$ cat src/rtl/algo_centroid_if.sv
`default_nettype none
// ============================================================================
// Module   : algo_centroid_if
// Purpose  : 32-bit Avalon-ST style streaming bundle used on both sides of
//            the centroid stage.
// Ports    : data[31:0], valid, ready, empty[1:0], startofpacket,
//            endofpacket
//            master = source side, slave = sink side
// Revision : 1.0  initial release
// ============================================================================
interface algo_centroid_if;
    logic [31:0] data;
    logic        valid;
    logic        ready;
    logic [1:0]  empty;
    logic        startofpacket;
    logic        endofpacket;

    modport master (
        output data, valid, empty, startofpacket, endofpacket,
        input  ready
    );

    modport slave (
        input  data, valid, empty, startofpacket, endofpacket,
        output ready
    );
endinterface
`default_nettype wire

$ cat src/rtl/algo_centroid.sv
`default_nettype none
// ============================================================================
// Module   : algo_centroid
// Purpose  : Consumes one sensor packet (header, 2-channel data words,
//            trailer) and emits a result packet holding the header, channel
//            sum, index-weighted sum, peak channel/value, trailer and status.
// Ports    : clk_clk    - clock
//            rst_reset  - synchronous active-high reset
//            data_in    - sensor packet sink   (slave modport)
//            data_out   - result packet source (master modport)
// Revision : 1.0  initial release
// ============================================================================
module algo_centroid #(
    parameter int HEADER_WORDS  = 3,
    parameter int DATA_WORDS    = 159,
    parameter int TRAILER_WORDS = 1,
    parameter int CLAMP_NEG     = 1
) (
    input  logic            clk_clk,
    input  logic            rst_reset,
    algo_centroid_if.slave  data_in,
    algo_centroid_if.master data_out
);

    localparam int c_out_words = HEADER_WORDS + 6;
    localparam int c_tx_w      = $clog2(c_out_words);
    localparam logic [15:0] c_data_start = 16'(HEADER_WORDS);
    localparam logic [15:0] c_data_end   = 16'(HEADER_WORDS + DATA_WORDS);
    localparam logic [15:0] c_trail_last = 16'(HEADER_WORDS + DATA_WORDS + TRAILER_WORDS - 1);
    localparam logic [16:0] c_total      = 17'(HEADER_WORDS + DATA_WORDS + TRAILER_WORDS);
    localparam logic [c_tx_w-1:0] c_tx_last = c_tx_w'(c_out_words - 1);

    typedef enum logic [1:0] {
        S_IDLE   = 2'd0,
        S_RX     = 2'd1,
        S_FINISH = 2'd2,
        S_TX     = 2'd3
    } state_t;

    state_t r_state, w_state_nxt;

    logic [31:0]       r_hdr [HEADER_WORDS];
    logic [31:0]       r_res [c_out_words];
    logic [31:0]       r_sum, r_trailer;
    logic [39:0]       r_wsum;
    logic [15:0]       r_peak_val, r_peak_idx, r_rx_ctr, r_pkt_cnt;
    logic [c_tx_w-1:0] r_tx_ctr;
    logic              r_short, r_long, r_restart, r_clamp;

    logic        w_in_ready, w_out_valid, w_take, w_out_fire, w_is_data;
    logic [15:0] w_idx, w_ch, w_hi, w_lo;
    logic [16:0] w_cnt;
    logic [31:0] w_p_hi, w_p_lo, w_sum_nxt, w_out_word;
    logic [39:0] w_wsum_nxt;
    logic [15:0] w_peak_val_nxt, w_peak_idx_nxt;
    logic        w_clamp_nxt;
    logic        w_unused;

    assign w_unused   = ^data_in.empty;
    assign w_in_ready = (r_state == S_IDLE) || (r_state == S_RX);
    // In IDLE only an SOP beat starts a packet; anything else is swallowed.
    assign w_take     = data_in.valid && w_in_ready &&
                        ((r_state == S_RX) || data_in.startofpacket);
    assign w_out_fire = w_out_valid && data_out.ready;

    // Per-beat datapath: an SOP beat restarts from word 0 with cleared
    // accumulators, so the "base" values are zero in that case.
    always_comb begin
        w_idx          = data_in.startofpacket ? 16'd0 : r_rx_ctr;
        w_cnt          = {1'b0, w_idx} + 17'd1;
        w_is_data      = (w_idx >= c_data_start) && (w_idx < c_data_end);
        w_ch           = 16'((w_idx - c_data_start) << 1);
        w_hi           = data_in.data[31:16];
        w_lo           = data_in.data[15:0];
        w_clamp_nxt    = data_in.startofpacket ? 1'b0 : r_clamp;
        if (CLAMP_NEG != 0 && w_is_data) begin
            if (w_hi[15]) begin
                w_hi        = 16'd0;
                w_clamp_nxt = 1'b1;
            end
            if (w_lo[15]) begin
                w_lo        = 16'd0;
                w_clamp_nxt = 1'b1;
            end
        end
        w_p_hi         = {16'd0, w_ch} * {16'd0, w_hi};
        w_p_lo         = {16'd0, w_ch + 16'd1} * {16'd0, w_lo};
        w_sum_nxt      = data_in.startofpacket ? 32'd0 : r_sum;
        w_wsum_nxt     = data_in.startofpacket ? 40'd0 : r_wsum;
        w_peak_val_nxt = data_in.startofpacket ? 16'd0 : r_peak_val;
        w_peak_idx_nxt = data_in.startofpacket ? 16'd0 : r_peak_idx;
        if (w_is_data) begin
            w_sum_nxt  = w_sum_nxt + {16'd0, w_hi} + {16'd0, w_lo};
            w_wsum_nxt = w_wsum_nxt + {8'd0, w_p_hi} + {8'd0, w_p_lo};
            // hi wins within a word on a tie; across words strict '>' keeps
            // the lowest channel.
            if (w_hi >= w_lo) begin
                if (w_hi > w_peak_val_nxt) begin
                    w_peak_val_nxt = w_hi;
                    w_peak_idx_nxt = w_ch;
                end
            end else if (w_lo > w_peak_val_nxt) begin
                w_peak_val_nxt = w_lo;
                w_peak_idx_nxt = w_ch + 16'd1;
            end
        end
    end

    always_comb begin
        w_out_word = 32'd0;
        for (int i = 0; i < c_out_words; i++) begin
            if (r_tx_ctr == c_tx_w'(i)) w_out_word = r_res[i];
        end
    end

    // FSM state register
    always_ff @(posedge clk_clk) begin
        if (rst_reset) r_state <= S_IDLE;
        else           r_state <= w_state_nxt;
    end

    // FSM next state
    always_comb begin
        w_state_nxt = r_state;
        w_out_valid = 1'b0;
        case (r_state)
            S_IDLE:   if (w_take) w_state_nxt = data_in.endofpacket ? S_FINISH : S_RX;
            S_RX:     if (w_take && data_in.endofpacket) w_state_nxt = S_FINISH;
            S_FINISH: w_state_nxt = S_TX;
            S_TX: begin
                w_out_valid = 1'b1;
                if (w_out_fire && r_tx_ctr == c_tx_last) w_state_nxt = S_IDLE;
            end
            default:  w_state_nxt = S_IDLE;
        endcase
    end

    always_ff @(posedge clk_clk) begin
        if (rst_reset) begin
            for (int i = 0; i < HEADER_WORDS; i++) r_hdr[i] <= 32'd0;
            for (int i = 0; i < c_out_words; i++)  r_res[i] <= 32'd0;
            r_sum      <= 32'd0;
            r_wsum     <= 40'd0;
            r_trailer  <= 32'd0;
            r_peak_val <= 16'd0;
            r_peak_idx <= 16'd0;
            r_rx_ctr   <= 16'd0;
            r_tx_ctr   <= '0;
            r_pkt_cnt  <= 16'd0;
            r_short    <= 1'b0;
            r_long     <= 1'b0;
            r_restart  <= 1'b0;
            r_clamp    <= 1'b0;
        end else begin
            if (w_take) begin
                r_sum      <= w_sum_nxt;
                r_wsum     <= w_wsum_nxt;
                r_peak_val <= w_peak_val_nxt;
                r_peak_idx <= w_peak_idx_nxt;
                r_clamp    <= w_clamp_nxt;
                // Counter saturates so oversized packets still read as long.
                r_rx_ctr   <= w_cnt[16] ? 16'hFFFF : w_cnt[15:0];
                for (int i = 0; i < HEADER_WORDS; i++) begin
                    if (data_in.startofpacket) r_hdr[i] <= 32'd0;
                    if (w_idx == 16'(i))       r_hdr[i] <= data_in.data;
                end
                if (data_in.startofpacket) begin
                    r_trailer <= 32'd0;
                    r_short   <= 1'b0;
                    r_long    <= 1'b0;
                    r_restart <= (r_state == S_RX);
                end
                if (TRAILER_WORDS > 0 && w_idx == c_trail_last) r_trailer <= data_in.data;
                if (data_in.endofpacket) begin
                    r_short <= (w_cnt < c_total);
                    r_long  <= (w_cnt > c_total);
                end
            end
            if (r_state == S_FINISH) begin
                for (int i = 0; i < HEADER_WORDS; i++) r_res[i] <= r_hdr[i];
                r_res[HEADER_WORDS]     <= r_sum;
                r_res[HEADER_WORDS + 1] <= {24'd0, r_wsum[39:32]};
                r_res[HEADER_WORDS + 2] <= r_wsum[31:0];
                r_res[HEADER_WORDS + 3] <= {r_peak_idx, r_peak_val};
                r_res[HEADER_WORDS + 4] <= r_trailer;
                r_res[HEADER_WORDS + 5] <= {12'd0, r_clamp, r_restart, r_long, r_short, r_pkt_cnt};
                r_tx_ctr                <= '0;
            end
            if (w_out_fire) begin
                if (r_tx_ctr == c_tx_last) begin
                    r_tx_ctr  <= '0;
                    r_pkt_cnt <= r_pkt_cnt + 16'd1;
                end else begin
                    r_tx_ctr  <= r_tx_ctr + 1'b1;
                end
            end
        end
    end

    assign data_in.ready           = w_in_ready;
    assign data_out.valid          = w_out_valid;
    assign data_out.data           = w_out_valid ? w_out_word : 32'd0;
    assign data_out.startofpacket  = w_out_valid && (r_tx_ctr == '0);
    assign data_out.endofpacket    = w_out_valid && (r_tx_ctr == c_tx_last);
    assign data_out.empty          = 2'b00;

endmodule
`default_nettype wire

$ cat src/flat_wrapper.sv
// flat-port wrapper written by rule: the top's interface ports become plain ports
module algo_centroid_flat 
#(
    parameter int HEADER_WORDS  = 3,
    parameter int DATA_WORDS    = 159,
    parameter int TRAILER_WORDS = 1,
    parameter int CLAMP_NEG     = 1
)
  (clk_clk, rst_reset, data_in_data, data_in_valid, data_in_empty, data_in_startofpacket, data_in_endofpacket, data_in_ready, data_out_data, data_out_valid, data_out_empty, data_out_startofpacket, data_out_endofpacket, data_out_ready);
  algo_centroid_if data_in_i ();
  algo_centroid_if data_out_i ();
  input  logic clk_clk;
  input  logic rst_reset;
  input wire logic [$bits(data_in_i.data)-1:0] data_in_data;
  input wire logic [$bits(data_in_i.valid)-1:0] data_in_valid;
  input wire logic [$bits(data_in_i.empty)-1:0] data_in_empty;
  input wire logic [$bits(data_in_i.startofpacket)-1:0] data_in_startofpacket;
  input wire logic [$bits(data_in_i.endofpacket)-1:0] data_in_endofpacket;
  output wire logic [$bits(data_in_i.ready)-1:0] data_in_ready;
  output wire logic [$bits(data_out_i.data)-1:0] data_out_data;
  output wire logic [$bits(data_out_i.valid)-1:0] data_out_valid;
  output wire logic [$bits(data_out_i.empty)-1:0] data_out_empty;
  output wire logic [$bits(data_out_i.startofpacket)-1:0] data_out_startofpacket;
  output wire logic [$bits(data_out_i.endofpacket)-1:0] data_out_endofpacket;
  input wire logic [$bits(data_out_i.ready)-1:0] data_out_ready;
  assign data_in_i.data = data_in_data;
  assign data_in_i.valid = data_in_valid;
  assign data_in_i.empty = data_in_empty;
  assign data_in_i.startofpacket = data_in_startofpacket;
  assign data_in_i.endofpacket = data_in_endofpacket;
  assign data_in_ready = data_in_i.ready;
  assign data_out_data = data_out_i.data;
  assign data_out_valid = data_out_i.valid;
  assign data_out_empty = data_out_i.empty;
  assign data_out_startofpacket = data_out_i.startofpacket;
  assign data_out_endofpacket = data_out_i.endofpacket;
  assign data_out_i.ready = data_out_ready;
  algo_centroid #(.HEADER_WORDS(HEADER_WORDS), .DATA_WORDS(DATA_WORDS), .TRAILER_WORDS(TRAILER_WORDS), .CLAMP_NEG(CLAMP_NEG)) u_core (.clk_clk(clk_clk), .rst_reset(rst_reset), .data_in(data_in_i), .data_out(data_out_i));
endmodule
$ cat config.mk
export PLATFORM = ihp-sg13g2
export DESIGN_NAME = algo_centroid_flat
export DESIGN_NICKNAME = d
export VERILOG_FILES = /design/src/rtl/algo_centroid_if.sv /design/src/rtl/algo_centroid.sv /design/src/flat_wrapper.sv
export SDC_FILE = /design/constraint.sdc
export NUM_CORES = 2
export LEC_CHECK = 0
export BUFFER_PORTS_ARGS = -buffer_cell sg13g2_buf_2
export CAP_MARGIN = 20
export CORE_ASPECT_RATIO = 1.1
export CORE_UTILIZATION = 40
export DETAILED_ROUTE_END_ITERATION = 10
export PLACE_DENSITY = 0.64
export SLEW_MARGIN = 20
export SYNTH_ARGS = -nofsm -noshare
export SYNTH_HDL_FRONTEND = slang
export SYNTH_SLANG_ARGS = --single-unit
$ cat constraint.sdc
create_clock -name clk_clk -period 11.8 [get_ports clk_clk]
set_clock_uncertainty 0.05 [all_clocks]
set_input_delay 1.77 -clock clk_clk [delete_from_list [all_inputs] [get_ports clk_clk]]
set_output_delay 1.77 -clock clk_clk [all_outputs]
set_load 0.01 [all_outputs]
# Word-level counts from Yosys, hierarchy flattened
# Memories as Yosys holds them, arrays and structs flattened.
# Cells that the tools add are included.
dict set report op_classes {
  n_addsub 9
  n_mul 2
  magnitude_cmp 7
  eq_ne 17
  mux 84
  bitwise 15
  n_reduce_logical 21
}
# cell count
set ops {}
lappend ops {{$mux 32} 29}
lappend ops {{$mux 16} 14}
lappend ops {{$add 40x32->40} 2}
lappend ops {{$mux 40} 2}
lappend ops {{$add 32x16->32} 2}
lappend ops {{$add 16x1->16 const B} 2}
lappend ops {{$gt 16x16->1} 2}
lappend ops {{$mul 16x16->32} 1}
lappend ops {{$mul 15x16->31} 1}
lappend ops {{$mux 15} 2}
lappend ops {{$mux 1} 29}
lappend ops {{$add 16x1->17 const B} 1}
lappend ops {{$gt 17x8->1 const B} 1}
lappend ops {{$lt 17x8->1 const B} 1}
lappend ops {{$eq 16x1->1 const B} 1}
lappend ops {{$eq 16x2->1 const B} 1}
lappend ops {{$eq 16x8->1 const B} 1}
lappend ops {{$eq 4x3->1 const B} 4}
lappend ops {{$ge 16x16->1} 1}
lappend ops {{$ge 16x2->1 const B} 1}
lappend ops {{$logic_not 16->1} 1}
lappend ops {{$lt 16x8->1 const B} 1}
lappend ops {{$or 1x1->1} 15}
lappend ops {{$sub 15x2->15 const B} 1}
lappend ops {{other kinds (17)} 39}
dict set report word_totals {
  reg_bits 178
  mem_bits_rw 384
  input_bits 40
  out_inout_bits 38
  elab_cells 170
  memories 2
}
# memory words width read_ports rd_clocked_by_memory_dff wr line
set mem_list {}
lappend mem_list {u_core.r_res 9 32 9 0 9 algo_centroid.sv:43} ;# logic [31:0] r_res [c_out_words];
lappend mem_list {u_core.r_hdr 3 32 3 0 3 algo_centroid.sv:42} ;# logic [31:0] r_hdr [HEADER_WORDS];

# Depth between registers and ports, before layout
dict set report logic_depth {
  depth_word 11
  depth_mapped 72
  ltp_nobuf 49
}

# Least setup slack after synthesis
# No wires, ideal clock.
dict set report synth_timing {
  kind {input port to flip-flop}
  from {input data_in_startofpacket}
  to {register u_core.r_wsum[36]}
  setup_time_ns 0.124
  t_arrival_ns 8.505
  t_required_ns 11.626
  path_slack_ns 3.121
  path_stages 66
  n_path_buf 17
  cell_sequence {buf_8 -> buf_8 -> buf_4 -> nor2_1 -> buf_4 -> nand3_1 -> a221oi_1 -> xnor2_1 -> nor2_1 -> xor2_1 -> mux2_1 -> o21ai_1 -> nand4_1 -> buf_1 -> xnor2_1 -> xnor2_1 -> a221oi_1 -> buf_1 -> (+30 left out) -> buf_4 -> a21o_2 -> a21oi_2 -> nor3_1 -> o21ai_1 -> a21o_1 -> a21o_1 -> buf_2 -> nand3_1 -> a21oi_1 -> o21ai_1 -> buf_2 -> and3_2 -> buf_4 -> a21o_1 -> a221oi_1 -> xor2_1 -> nor2_1}
}
dict set report synth_between {
  elab_chain_len 8
  word_cells_on_any_way 16
  cone_classes {4 x add/sub; 2 x mul; 2 x order compare; 5 x mux; 3 x reduce/logical}
}
# element line
set synth_lines {}
lappend synth_lines {{start: declaration} flat_wrapper.sv:17} ;# input wire logic [$bits(data_in_i.startofpacket)-1:0] data_in_startofpacket;
lappend synth_lines {{$mux 16} algo_centroid.sv:69} ;# w_idx = data_in.startofpacket ? 16'd0 : r_rx_ctr;
lappend synth_lines {{$ge 16x2->1 / $lt 16x8->1 (equally long branches)} algo_centroid.sv:71} ;# w_is_data = (w_idx >= c_data_start) && (w_idx < c_data_end);
lappend synth_lines {{$logic_and 1x1->1} algo_centroid.sv:71}
lappend synth_lines {{$mux 16} algo_centroid.sv:76} ;# if (CLAMP_NEG != 0 && w_is_data) begin
lappend synth_lines {{$mul 15x16->31} algo_centroid.sv:86} ;# w_p_hi = {16'd0, w_ch} * {16'd0, w_hi};
lappend synth_lines {{$add 40x32->40 (2 in series)} algo_centroid.sv:94} ;# w_wsum_nxt = w_wsum_nxt + {8'd0, w_p_hi} + {8'd0, w_p_lo};
lappend synth_lines {{$mux 40} algo_centroid.sv:92} ;# if (w_is_data) begin
lappend synth_lines {{end signal: assignment} algo_centroid.sv:157} ;# r_wsum <= w_wsum_nxt;
lappend synth_lines {{end: declaration} algo_centroid.sv:45} ;# logic [39:0] r_wsum;
# Parallel ways exist; a longest one is shown, timed or not.
# A chain may end at the register's enable or synchronous reset.

# Worst setup path after layout
dict set report layout_timing {
  from {input data_in_startofpacket}
  to {register u_core.r_wsum[35]}
}
# Same word-level chain as after synthesis.

==> results.toml <==
[run_status]
status = "finished, violations left"
violations = "max-fanout violations"

[yosys]
yosys_warnings = 1
syn_inst = 8574
synthDistinctLibCells = 42
syn_area_mm2 = 0.103
synth_top_cell_area_share_pct = 25.1
ys_ff_latch = 526
yosysTopAreaCell = "dfrbpq_1"
synth_area_leaders = "dfrbpq_1, xnor2_1, nand2_1"
synthTopCellsByCount = "nand2_1, buf_1, nor2_1"
synth_most_common_cell = "nand2_1"
ys_seq_area_share_pct = 25.1
syn_area_per_cell_um2 = 12.0
synth_ff_type = "dfrbpq_1"

[setup_path]
arrival_ns = 11.24
cp_num_buf_inv = 8
cpLargestDelayFamily = "compound AO/OA/AOI/OAI gates"
cpMostUsedCell = "o21ai_1"
worstPathRequired_ns = 11.96
cp_max_fo = 8
critPathKind = "in2reg"
start_kind = "input port"
worst_setup_path_end_kind = "flop"
timing.critical_path.slowest_cell_delay_ns = 0.40
slowest_stage = "nor4_1"

[sta]
finalHoldViolations = 0
max_slew_margin_pct = 63.7
fin_crit_ns = 11.08
slew_viol_final = 0
setup_viol = 0
tightest_slew_ns = 0.909
drv_fanout = 1
tns_ns = 0
timing.fmax_mhz = 90.3
rsz0062_at_grt = "no"
hold_slack_ns = 0.221
fin_crit_sh_pct = 93.9

[finish]
diodes = 0
fillCellCount = 16308
nNetsFinal = 8824
drive_above_1_share_pct = 2.75
area_growth_pct = 3.96

[clock_network]
path_clk_slew_ns = 0.03
root_buffer = "buf_16"
htree_levels = 4
cts_sinks = 526
cts_buffer_depth = 3
cts_buffers = 84
clk_latency_ns = 0.36
ctsResizeCount = 0
post_cts.repair.setup_buffers = 0
ctsHoldBuffers = 0
cts_tree = "built"

[floorplanning]
die_x_um = 519
boundaryPins = 78
die_area_mm2 = 0.294
tap_cells = 0
start_util_pct = 40.3
fp-row-count = 140
die_h_um = 567
core_mm2 = 0.256

[detailed_routing]
drc = 0
vias = 60720
via_per_inst = 6.90
drt_iter0_drc = 5658
ant_nets = 0
firstDrtPassIters = 5
wl_mm = 293
wire_per_inst_um = 33.3

[place]
port_buffers = 73
hpwl_mm = 240
routabilityCongestion = 0.567

[hold_path]
min_path_type = "reg2reg"

[grt]
grt_pass1_wl_mm = 423
track_usage_pct = 12.4
gr-total-overflow = 0
grt_pass1_vias = 55649
antenna_found_initial = 1
grt_max_degree = 17

[flow_run]
maxCapViolations = 0
==> cells in the final DEF (no fill, tap or decap), types with 20 or more instances in the layout <==
master	netlist	final
a221oi_1	157	157
nor3_1	134	134
buf_16	1	98
and3_1	38	38
nand2b_1	197	197
o21ai_1	746	746
or4_1	20	20
tiehi	1	526
and2_1	184	184
nor2_1	785	785
and4_1	22	22
a21o_1	163	163
nand4_1	91	91
or3_1	40	40
buf_2	151	82
a22oi_1	584	584
nand2_1	1024	1024
nand3b_1	30	30
inv_1	468	468
nand3_1	296	296
xor2_1	241	241
nor4_1	69	69
a21oi_1	503	503
dfrbpq_1	526	526
or2_1	116	116
mux2_1	42	42
buf_1	869	653
xnor2_1	770	770
nor2b_1	129	129
==> worst register-to-register path, delay by kind of cell (launching register included) <==
kind	cells	stage delay (ns)
compound gates	33	5.44
xor+xnor	4	1.09
buf+inv	3	0.62
flops	1	0.26
mux	3	0.90
simple gates	9	1.95
==> kinds of logic after synthesis <==
family,Yosys count,share of synthesized area [%]
buf+inv,1610,11.9
compound gates,2172,21.7
xor+xnor,1011,14.3
mux,43,0.760
flops,526,25.1
simple gates,3210,26.3
other cells,2,0.0141
==> area by class of cell <==
type / instances / area, um2 / area share [%]
Clock inverter: 1 / 7.26 / 0.00679
Sequential cell: 526 / 25800 / 24.1
Inverter: 473 / 2580 / 2.42
Multi-Input combinational cell: 6436 / 64800 / 60.6
Timing Repair Buffer: 735 / 5480 / 5.13
Clock buffer: 99 / 4470 / 4.18
Tie cell: 528 / 3830 / 3.58
==> registers in the layout, indices dropped and copies added (netlist names) <==
signal             flops
u_core.r_res         252
u_core.r_hdr          96
u_core.r_wsum         40
u_core.r_sum          32
u_core.r_trailer      32
u_core.r_peak_idx     16
u_core.r_peak_val     16
u_core.r_pkt_cnt      16
u_core.r_rx_ctr       16
u_core.r_tx_ctr        4
u_core.r_state         2
u_core.r_clamp         1
u_core.r_long          1
u_core.r_restart       1
u_core.r_short         1
==> routing by layer <==
layer   global-route usage [%]  wire length (um)  up-vias
Metal4                    2.29             35100      170
Metal1                       -                 -    28855
Metal5                   0.133              2100        -
Metal2                    29.4            132000    28068
Metal3                    18.9            124000     3627
==> through the flow <==
step / setup WS (ns) / cells / utilization, % / area [um2]
4_1_cts: 0.853 / 8798 / 41.8 / 107000
5_1_grt: 0.0332 / 8798 / 41.8 / 107000
2_1_floorplan: 3.12 / 9100 / - / 107000
6_report: 0.725 / 8798 / 41.8 / 107000
3_3_place_gp: 0.621 / 8698 / 40.1 / 102000
3_5_place_dp: 0.403 / 8698 / 40.1 / 102000
==> final timing paths <==
| path | slack [ns] | startpoint | cells past startpoint | end |
|---|---|---|---|---|
| max | 0.72 | data_in_startofpacket | 54 | u_core.r_wsum[35] |
| max reg2reg | 1.34 | u_core.r_rx_ctr[4] | 52 | u_core.r_wsum[35] |
| min reg2reg | 0.22 | u_core.r_peak_idx[12] | 1 | u_core.r_peak_idx[12] |
| min | 0.22 | u_core.r_peak_idx[12] | 1 | u_core.r_peak_idx[12] |
Power is not shown: default switching activity piles up to over one toggle a cycle in this logic, so the estimate is an artifact.
